$ cat src/rtl/rca_adder_2op_8bit.sv
// Two-operand 8-bit ripple-carry adder with carry-in and 9-bit sum.
// Macro RCA_OUTPUT_REG_EN selects flopped S_q/Z_q/V_q; otherwise they are combinational.
module rca_adder_2op_8bit (
    input  logic       clk,
    input  logic       rst_n,
    input  logic [7:0] A,
    input  logic [7:0] B,
    input  logic       Cin,
    output logic [8:0] S,
    output logic [8:0] S_q,
    output logic       Z_q,
    output logic       V_q
);

    logic [8:0] c;
    logic [7:0] s;
    logic       z;
    logic       v;

    // Eight chained full adders, carry rippling from Cin up to c[8]
    always_comb begin
        c    = '0;
        s    = '0;
        c[0] = Cin;
        for (int i = 0; i < 8; i++) begin
            s[i]     = A[i] ^ B[i] ^ c[i];
            c[i + 1] = (A[i] & B[i]) | (c[i] & (A[i] ^ B[i]));
        end
    end

    assign S = {c[8], s};
    assign z = (s == 8'h00);
    assign v = c[8] ^ c[7];

`ifdef RCA_OUTPUT_REG_EN

    // Result stage: capture sum and flags every cycle; reset clears at once
    always_ff @(posedge clk or negedge rst_n) begin
        if (!rst_n) begin
            S_q <= 9'h000;
            Z_q <= 1'b1;
            V_q <= 1'b0;
        end else begin
            S_q <= S;
            Z_q <= z;
            V_q <= v;
        end
    end

`else

    // clk and rst_n have no job in the combinational build
    logic unused_clk_rst;
    assign unused_clk_rst = clk ^ rst_n;

    assign S_q = S;
    assign Z_q = z;
    assign V_q = v;

`endif

endmodule

$ cat config.mk
export PLATFORM = ihp-sg13g2
export DESIGN_NAME = rca_adder_2op_8bit
export DESIGN_NICKNAME = d
export VERILOG_FILES = /design/src/rtl/rca_adder_2op_8bit.sv
export SDC_FILE = /design/constraint.sdc
export NUM_CORES = 1
export LEC_CHECK = 0
export BUFFER_PORTS_ARGS = -buffer_cell sg13g2_buf_2
export CORE_AREA = 18 18 81 84
export DETAILED_ROUTE_END_ITERATION = 10
export DIE_AREA = 0 0 99 102
export PLACE_DENSITY = 0.47
export SLEW_MARGIN = 20
export SYNTH_ARGS = -nofsm -noshare
export SYNTH_HDL_FRONTEND = slang
export SYNTH_SLANG_ARGS = --single-unit
export TNS_END_PERCENT = 1
$ cat constraint.sdc
create_clock -name vclk -period 2.53
set_input_delay 0.506 -clock vclk [all_inputs]
set_output_delay 0.506 -clock vclk [all_outputs]
set_load 0.05 [all_outputs]
==> flow_metrics.py, run 1 <==
metrics = {
    "outcome": {
        "status": "complete, no violations",
    },
    "setup_path": {
        "timing.critical_path.cells": "buf_2, a22oi_1, nand3b_1, a21oi_2, nor3_1, nor4_2, xnor2_1, nor4_2, buf_2",
        "cp_max_stage_delay_ns": 0.24,
        "worst-endpoint-required_ns": 2.02,
        "worstSetupPathType": "in2out",
        "worst_setup_path_start_kind": "input port",
        "critical_path_peak_fanout": 6,
        "crit_arrival_ns": 1.82,
        "crit_slowest_cell": "sg13g2_nor4_2",
        "setup.worst_path.end_class": "output pin",
    },
    "layout": {
        "antenna-diode-count": 0,
        "layout-drive-gt1-share_pct": 34.75,
        "design.seq.count": 0,
        "fill_cells": 306,
        "nClkBuffers": 0,
        "nets": 139,
        "areaGrowthSynthToFinish_pct": 29.78,
        "ff_latch_area_um2": 0,
    },
    "synthesis": {
        "postSynthCellCount": 91,
        "yosysWarnings": 0,
        "synth_sequential_area_ratio_pct": 0,
        "synth_area_um2": 919.9,
        "syn_area_per_cell_um2": 10.11,
        "synthDistinctLibCells": 23,
        "synthesis.nets": 110,
    },
    "power": {
        "irDropWorstVdd_mv": 1.135,
        "leakagePower_nw": 176.5,
        "largestPowerGroup": "combinational cells",
        "power_switching_mw": 0.1510,
        "power_combinational_mw": 0.214,
        "netSwitchingFraction_pct": 70.48,
        "power_frac_seq_pct": 0,
        "share_comb_of_total_power_pct": 99.9,
        "fin_total_pwr_mw": 0.2142,
        "cellInternalPower_mw": 0.06306,
        "cell_pwr_density_nw_per_um2": 179.4,
        "power_sequential_mw": 0,
    },
    "sta": {
        "hold_viol": 0,
        "max_freq_mhz": 430.1,
        "layout_min_cycle_time_ns": 2.325,
        "max_fanout_violation_count": 0,
        "drv_slew": 0,
        "tns_ns": 0,
        "setup_violations": 0,
        "post-route-period-util_pct": 91.89,
        "slew_headroom_pct": 85.83,
        "tightestPinTransition_ns": 0.3554,
        "rsz0062_at_grt": "no",
    },
    "global_routing": {
        "grt_first_pass_wirelength_mm": 3.621,
        "antenna_violations_before_repair": 0,
        "residual_overflow_from_global_routing": 0,
        "grt_pass1_vias": 592,
        "grt_max_degree": 8,
        "grtUsageTotal_pct": 3.014,
    },
    "place": {
        "detailedPlacementHpwl_mm": 2.084,
        "finalWeightedCongestion": 0.5077,
        "buffer_ports.inserted": 37,
    },
    "cts": {
        "cts_setup_buffers": 0,
        "cts_repair_resize_count": 0,
        "cts_hold_repair.buffers": 0,
    },
    "route": {
        "first_iter_violations": 30,
        "routed_via_density": 5.119,
        "routed_wirelength_normalized_by_instance_count_um": 20.03,
        "dr.pass1.iters": 4,
        "drc_errors": 0,
        "route.final.wire_length_mm": 2.364,
        "antenna_left": 0,
        "vias": 604,
    },
    "die": {
        "tapcell.inserted": 0,
        "die_wd_um": 99,
        "io_pins": 39,
        "core_region_area_um2": 4010,
        "dieHeight_um": 102,
        "rows": 17,
        "design.die.area_um2": 10100,
        "initial_core_util_pct": 22.94,
    },
    "flow_run": {
        "maxCapViolCount": 0,
    },
    "worst_hold_path": {
        "worstHoldPathType": "in2out",
    },
}
==> cells by family (layout without fill, tap and decap cells) <==
group	Yosys count	count (layout)	share of synthesized area [%]
simple gates	36	36	36.89
xor+xnor	16	16	25.25
buf+inv	17	44	12.03
mux	1	1	1.972
compound gates	21	21	23.86
==> worst max-delay path, delay by kind of cell <==
kind,cells,cell delay (ns)
buf+inv,2,0.26
xor+xnor,1,0.19
compound gates,2,0.23
simple gates,4,0.61
==> worst paths after layout <==
kind | startpoint | end | slack [ns] | depth (start not counted)
max | B[3] | Z_q | 0.21 | 9
min | A[7] | V_q | 1.29 | 3
==> layout by cell type, fill, tap and decap left out, types with 3 or more instances in the layout <==
cell / instances
sg13g2_a21o_1: 3
sg13g2_a21oi_1: 7
sg13g2_buf_2: 37
sg13g2_inv_1: 7
sg13g2_nand2_1: 4
sg13g2_nand3_1: 6
sg13g2_nor2_1: 6
sg13g2_nor3_1: 6
sg13g2_o21ai_1: 7
sg13g2_or2_1: 3
sg13g2_xnor2_1: 8
sg13g2_xor2_1: 8
==> routing by layer <==
layer   global-route usage [%]  wire length (um)  vias up
Metal4                       0                 2        0
Metal1                       -                 -      358
Metal5                       0                 0        -
Metal3                   4.422               978        2
Metal2                   7.992              1383      244
==> power groups by stage <==
stage	combinational [mW]	clock [mW]	sequential, mW
4_1_cts	0.217	0	0
3_3_place_gp	0.216	0	0
3_5_place_dp	0.217	0	0
5_1_grt	0.228	0	0
2_1_floorplan	0.160	0	0
==> synthesized netlist by cell type <==
master | number | share of area, %
sg13g2_xor2_1 | 8 | 13
sg13g2_a21oi_1 | 7 | 6.9
sg13g2_nand2_1 | 4 | 3.2
sg13g2_a21oi_2 | 1 | 1.6
sg13g2_inv_1 | 7 | 4.1
sg13g2_nor2b_1 | 2 | 2.0
sg13g2_nor4_1 | 2 | 2.4
sg13g2_nor3_2 | 1 | 1.8
sg13g2_or2_1 | 3 | 3.0
sg13g2_nor3_1 | 6 | 5.9
sg13g2_a21o_1 | 3 | 4.1
sg13g2_o21ai_1 | 7 | 6.9
sg13g2_nor2_1 | 6 | 4.7
sg13g2_a221oi_1 | 2 | 3.2
sg13g2_a22oi_1 | 1 | 1.2
sg13g2_buf_1 | 10 | 7.9
sg13g2_nand2b_1 | 1 | 0.99
sg13g2_nor4_2 | 1 | 2.4
sg13g2_mux2_1 | 1 | 2.0
sg13g2_xnor2_1 | 8 | 13
sg13g2_nand3b_1 | 2 | 2.8
sg13g2_and2_1 | 2 | 2.0
sg13g2_nand3_1 | 6 | 5.9
==> layout make-up <==
type,count,area (um2),share of cell area [%]
multi-input cells,74,820.1,68.69
repair buffers,37,335.7,28.12
inverters,7,38.10,3.191
==> through the flow <==
| stage | hold slack, ns | cells | setup slack, ns | util [%] | area, um2 |
|---|---|---|---|---|---|
| global placement | 1.290 | 118 | 0.2073 | 29.77 | 1194 |
| CTS | 1.296 | 118 | 0.1890 | 29.77 | 1194 |
| global route | 1.310 | 118 | 0.08645 | 29.77 | 1194 |
| detailed placement | 1.296 | 118 | 0.1895 | 29.77 | 1194 |
| floorplan | 1.225 | 91 | 0.08342 | - | 930.8 |
| finish | 1.294 | 118 | 0.2051 | 29.77 | 1194 |
(Power assumes the default switching activity.)
==> inputs of run 2 (changes only) <==
==> constraint.sdc (replaced) <==
create_clock -name vclk -period 2.72
set_input_delay 0.544 -clock vclk [all_inputs]
set_output_delay 0.544 -clock vclk [all_outputs]
set_load 0.05 [all_outputs]
==> flow_metrics.py, run 2 (synthesis results as in run 1) <==
metrics = {
    "sta": {
        "post-route-period-util_pct": 87.65,
        "slew_headroom_pct": 87.20,
        "rsz0062_at_grt": "no",
        "drv_slew": 0,
        "tns_ns": 0,
        "max_freq_mhz": 419.4,
        "setup_violations": 0,
        "finalWorstSetupSlack_ns": 0.3359,
        "tightestPinTransition_ns": 0.3209,
        "layout_min_cycle_time_ns": 2.384,
        "max_fanout_violation_count": 0,
        "hold_viol": 0,
    },
    "route": {
        "routed_via_density": 5.017,
        "routed_wirelength_normalized_by_instance_count_um": 19.64,
        "first_iter_violations": 35,
        "drc_errors": 0,
        "vias": 592,
        "route.final.wire_length_mm": 2.318,
        "dr.pass1.iters": 4,
        "antenna_left": 0,
    },
    "global_routing": {
        "grt_first_pass_wirelength_mm": 3.657,
        "grt_pass1_vias": 606,
        "antenna_violations_before_repair": 0,
        "grtUsageTotal_pct": 3.014,
        "grt_max_degree": 8,
        "residual_overflow_from_global_routing": 0,
    },
    "setup_path": {
        "setup.worst_path.end_class": "output pin",
        "critical_path_peak_fanout": 6,
        "crit_slowest_cell": "sg13g2_nor4_2",
        "worstSetupPathType": "in2out",
        "critPathLaunch": "B[3]",
        "worst_setup_path_start_kind": "input port",
        "timing.critical_path.cells": "buf_2, a22oi_1, nand3b_1, a21oi_2, nor3_1, nor4_2, xnor2_1, nor4_2, buf_2",
        "cp_max_stage_delay_ns": 0.25,
        "critical_path.n_buffers_inverters": 2,
        "worst-endpoint-required_ns": 2.18,
        "crit_arrival_ns": 1.84,
        "cpLargestDelayFamily": "simple AND/OR/NAND/NOR gates",
    },
    "die": {
        "tapcell.inserted": 0,
        "rows": 17,
        "die_wd_um": 99,
        "core_region_area_um2": 4010,
        "io_pins": 39,
        "dieHeight_um": 102,
        "design.die.area_um2": 10100,
        "initial_core_util_pct": 22.94,
    },
    "flow_run": {
        "maxCapViolCount": 0,
    },
    "power": {
        "largestPowerGroup": "combinational cells",
        "leakagePower_nw": 176.1,
        "power_combinational_mw": 0.199,
        "power_frac_seq_pct": 0,
        "power_switching_mw": 0.1404,
        "share_comb_of_total_power_pct": 99.9,
        "cellInternalPower_mw": 0.05864,
        "power_sequential_mw": 0,
        "netSwitchingFraction_pct": 70.48,
        "irDropWorstVdd_mv": 1.073,
        "cell_pwr_density_nw_per_um2": 166.9,
    },
    "place": {
        "finalWeightedCongestion": 0.5076,
        "pre_cts_slack_ns": 0.3078,
        "detailedPlacementHpwl_mm": 2.068,
        "placedCellCount": 118,
        "placed_cell_area_um2": 1194,
        "buffer_ports.inserted": 37,
    },
    "layout": {
        "layout-drive-gt1-share_pct": 34.75,
        "commonest_non_fill_non_tap_cell_in_the_layout": "sg13g2_buf_2",
        "nClkBuffers": 0,
        "antenna-diode-count": 0,
        "fill_cells": 312,
        "finish.instance_area_um2": 1194,
        "areaGrowthSynthToFinish_pct": 29.78,
        "multi_input_area_um2": 820.1,
        "finish.cell_count_without_fillers": 118,
        "nets": 139,
        "design.seq.count": 0,
        "ff_latch_area_um2": 0,
        "most-common-layout-cells": "37 x sg13g2_buf_2, 8 x sg13g2_xnor2_1, 8 x sg13g2_xor2_1",
    },
    "worst_hold_path": {
        "worstHoldPathType": "in2out",
        "worst_hold_startpoint": "A[7]",
    },
    "outcome": {
        "status": "complete, no violations",
    },
    "cts": {
        "cts_setup_buffers": 0,
        "cts_hold_repair.buffers": 0,
        "cts_repair_resize_count": 0,
    },
}
## run 2: power groups by stage
stage / registers (mW) / logic (mW) / clock network, mW
4_1_cts: 0 / 0.202 / 0
3_3_place_gp: 0 / 0.201 / 0
5_1_grt: 0 / 0.213 / 0
2_1_floorplan: 0 / 0.149 / 0
3_5_place_dp: 0 / 0.202 / 0
## run 2: worst min-delay path: stages
cell	delay, ns
sg13g2_buf_2	0.07
sg13g2_o21ai_1	0.07
sg13g2_buf_2	0.14
## run 2: per-stage QoR
stage	hold WS [ns]	util [%]	total power, mW
after global placement	1.366	29.77	0.2007
after detailed placement	1.373	29.77	0.2016
after CTS	1.373	29.77	0.2020
final	1.369	29.77	0.1992
after floorplan	1.301	-	0.1490
after global routing	1.386	29.77	0.2128
## run 2: layout make-up
class	count	area share, %
multi-input cells	74	68.69
repair buffers	37	28.12
inverters	7	3.191
## run 2: final timing paths
| path | slack, ns | cells after the start | end |
|---|---|---|---|
| max | 0.34 | 9 | Z_q |
| min | 1.37 | 3 | V_q |
## run 2: layer usage
metal,routed length [um],share of wire (%),global-route usage [%],up-vias
Metal5,0,0,0,-
Metal4,13,0.56,0,0
Metal3,944,41,4.385,2
Metal2,1361,59,8.039,230
Metal1,-,-,-,360
==> inputs of run 3 (changes only) <==
==> constraint.sdc (replaced) <==
create_clock -name vclk -period 2.3
set_input_delay 0.46 -clock vclk [all_inputs]
set_output_delay 0.46 -clock vclk [all_outputs]
set_load 0.05 [all_outputs]
==> flow_metrics.py, run 3 (synthesis results as in run 1) <==
metrics = {
    "power": {
        "largestPowerGroup": "combinational cells",
        "power_switching_mw": 0.1689,
        "cell_pwr_density_nw_per_um2": 197.8,
        "irDropWorstVdd_mv": 1.986,
        "power_combinational_mw": 0.243,
        "share_comb_of_total_power_pct": 99.9,
        "cellInternalPower_mw": 0.07421,
        "netSwitchingFraction_pct": 69.43,
        "fin_total_pwr_mw": 0.2433,
        "power_sequential_mw": 0,
        "leakagePower_nw": 175.0,
        "power_frac_seq_pct": 0,
    },
    "die": {
        "core_region_area_um2": 4010,
        "initial_core_util_pct": 22.94,
        "tapcell.inserted": 0,
        "io_pins": 39,
        "die_wd_um": 99,
        "rows": 17,
        "design.die.area_um2": 10100,
        "dieHeight_um": 102,
    },
    "global_routing": {
        "antenna_violations_before_repair": 0,
        "grt_max_degree": 8,
        "grt_pass1_vias": 634,
        "residual_overflow_from_global_routing": 0,
        "grtUsageTotal_pct": 3.254,
        "grt_first_pass_wirelength_mm": 3.866,
    },
    "setup_path": {
        "timing.critical_path.cells": "buf_2, a22oi_1, nand3b_1, a21oi_2, nor3_1, nor4_2, xnor2_1, nor4_2, buf_2",
        "critical_path_peak_fanout": 6,
        "worst-endpoint-required_ns": 1.84,
        "worstSetupPathType": "in2out",
        "crit_slowest_cell": "sg13g2_nor4_2",
        "setup.worst_path.end_class": "output pin",
        "cp_max_stage_delay_ns": 0.24,
        "worst_setup_path_start_kind": "input port",
        "crit_arrival_ns": 1.68,
    },
    "layout": {
        "design.seq.count": 0,
        "commonest_non_fill_non_tap_cell_in_the_layout": "sg13g2_buf_2",
        "ff_latch_area_um2": 0,
        "nClkBuffers": 0,
        "most-common-layout-cells": "37 x sg13g2_buf_2, 8 x sg13g2_xnor2_1, 8 x sg13g2_xor2_1",
        "antenna-diode-count": 0,
        "areaGrowthSynthToFinish_pct": 33.73,
        "finish.instance_area_um2": 1230,
        "layout-drive-gt1-share_pct": 33.33,
        "nets": 144,
    },
    "route": {
        "first_iter_violations": 30,
        "routed_wirelength_normalized_by_instance_count_um": 19.49,
        "vias": 626,
        "routed_via_density": 5.089,
        "route.final.wire_length_mm": 2.397,
        "drc_errors": 0,
        "antenna_left": 0,
        "dr.pass1.iters": 4,
    },
    "sta": {
        "tightestPinTransition_ns": 0.2206,
        "finalWorstSetupSlack_ns": 0.1584,
        "hold_viol": 0,
        "tns_ns": 0,
        "slew_headroom_pct": 91.20,
        "setup_violations": 0,
        "max_freq_mhz": 466.9,
        "layout_min_cycle_time_ns": 2.142,
        "max_fanout_violation_count": 0,
        "drv_slew": 0,
        "post-route-period-util_pct": 93.11,
    },
    "worst_hold_path": {
        "worstHoldPathType": "in2out",
    },
    "cts": {
        "cts_repair_resize_count": 0,
        "cts_hold_repair.buffers": 0,
        "cts_setup_buffers": 0,
    },
    "outcome": {
        "status": "complete, no violations",
    },
    "flow_run": {
        "maxCapViolCount": 0,
    },
    "place": {
        "finalWeightedCongestion": 0.4908,
        "detailedPlacementHpwl_mm": 2.117,
        "pre_cts_slack_ns": 0.1334,
        "buffer_ports.inserted": 37,
        "placed_cell_area_um2": 1208,
    },
}
## run 3: routing by layer
metal	part of all wire [%]	track usage, %	wire length (um)	vias to the layer above
Metal1	-	-	-	371
Metal4	0	0	0	0
Metal5	0	0	0	-
Metal3	38	4.348	917	0
Metal2	62	9.168	1479	255
## run 3: final timing paths
kind | to | from | cells after the start | slack (ns)
max | Z_q | B[3] | 9 | 0.16
min | V_q | A[7] | 3 | 1.20
## run 3: through the flow
| step | utilization (%) | hold slack (ns) | cells |
|---|---|---|---|
| after global routing | 30.68 | 1.229 | 123 |
| after CTS | 30.14 | 1.200 | 120 |
| after detailed placement | 30.14 | 1.199 | 120 |
| after global placement | 30.14 | 1.196 | 120 |
| after floorplan | - | 1.133 | 91 |
| final | 30.68 | 1.200 | 123 |
## run 3: area by class of cell
type | count | area (um2)
Multi-Input combinational cell | 74 | 820.1
Inverter | 7 | 38.10
Fill cell | 297 | 2780
Timing Repair Buffer | 42 | 372.0
## run 3: worst max-delay path: cells and delay by family
family                    cells  cell delay, ns
AOI/OAI and AO/OA             2            0.24
xor gates and xnor gates      1            0.17
buffers and inverters         2            0.27
and+or+nand+nor               4            0.55
## run 3: power by group through the flow
stage / Sequential [mW] / Combinational, mW / Clock, mW
after floorplan: 0 / 0.176 / 0
after detailed placement: 0 / 0.241 / 0
after CTS: 0 / 0.242 / 0
after global routing: 0 / 0.261 / 0
after global placement: 0 / 0.240 / 0
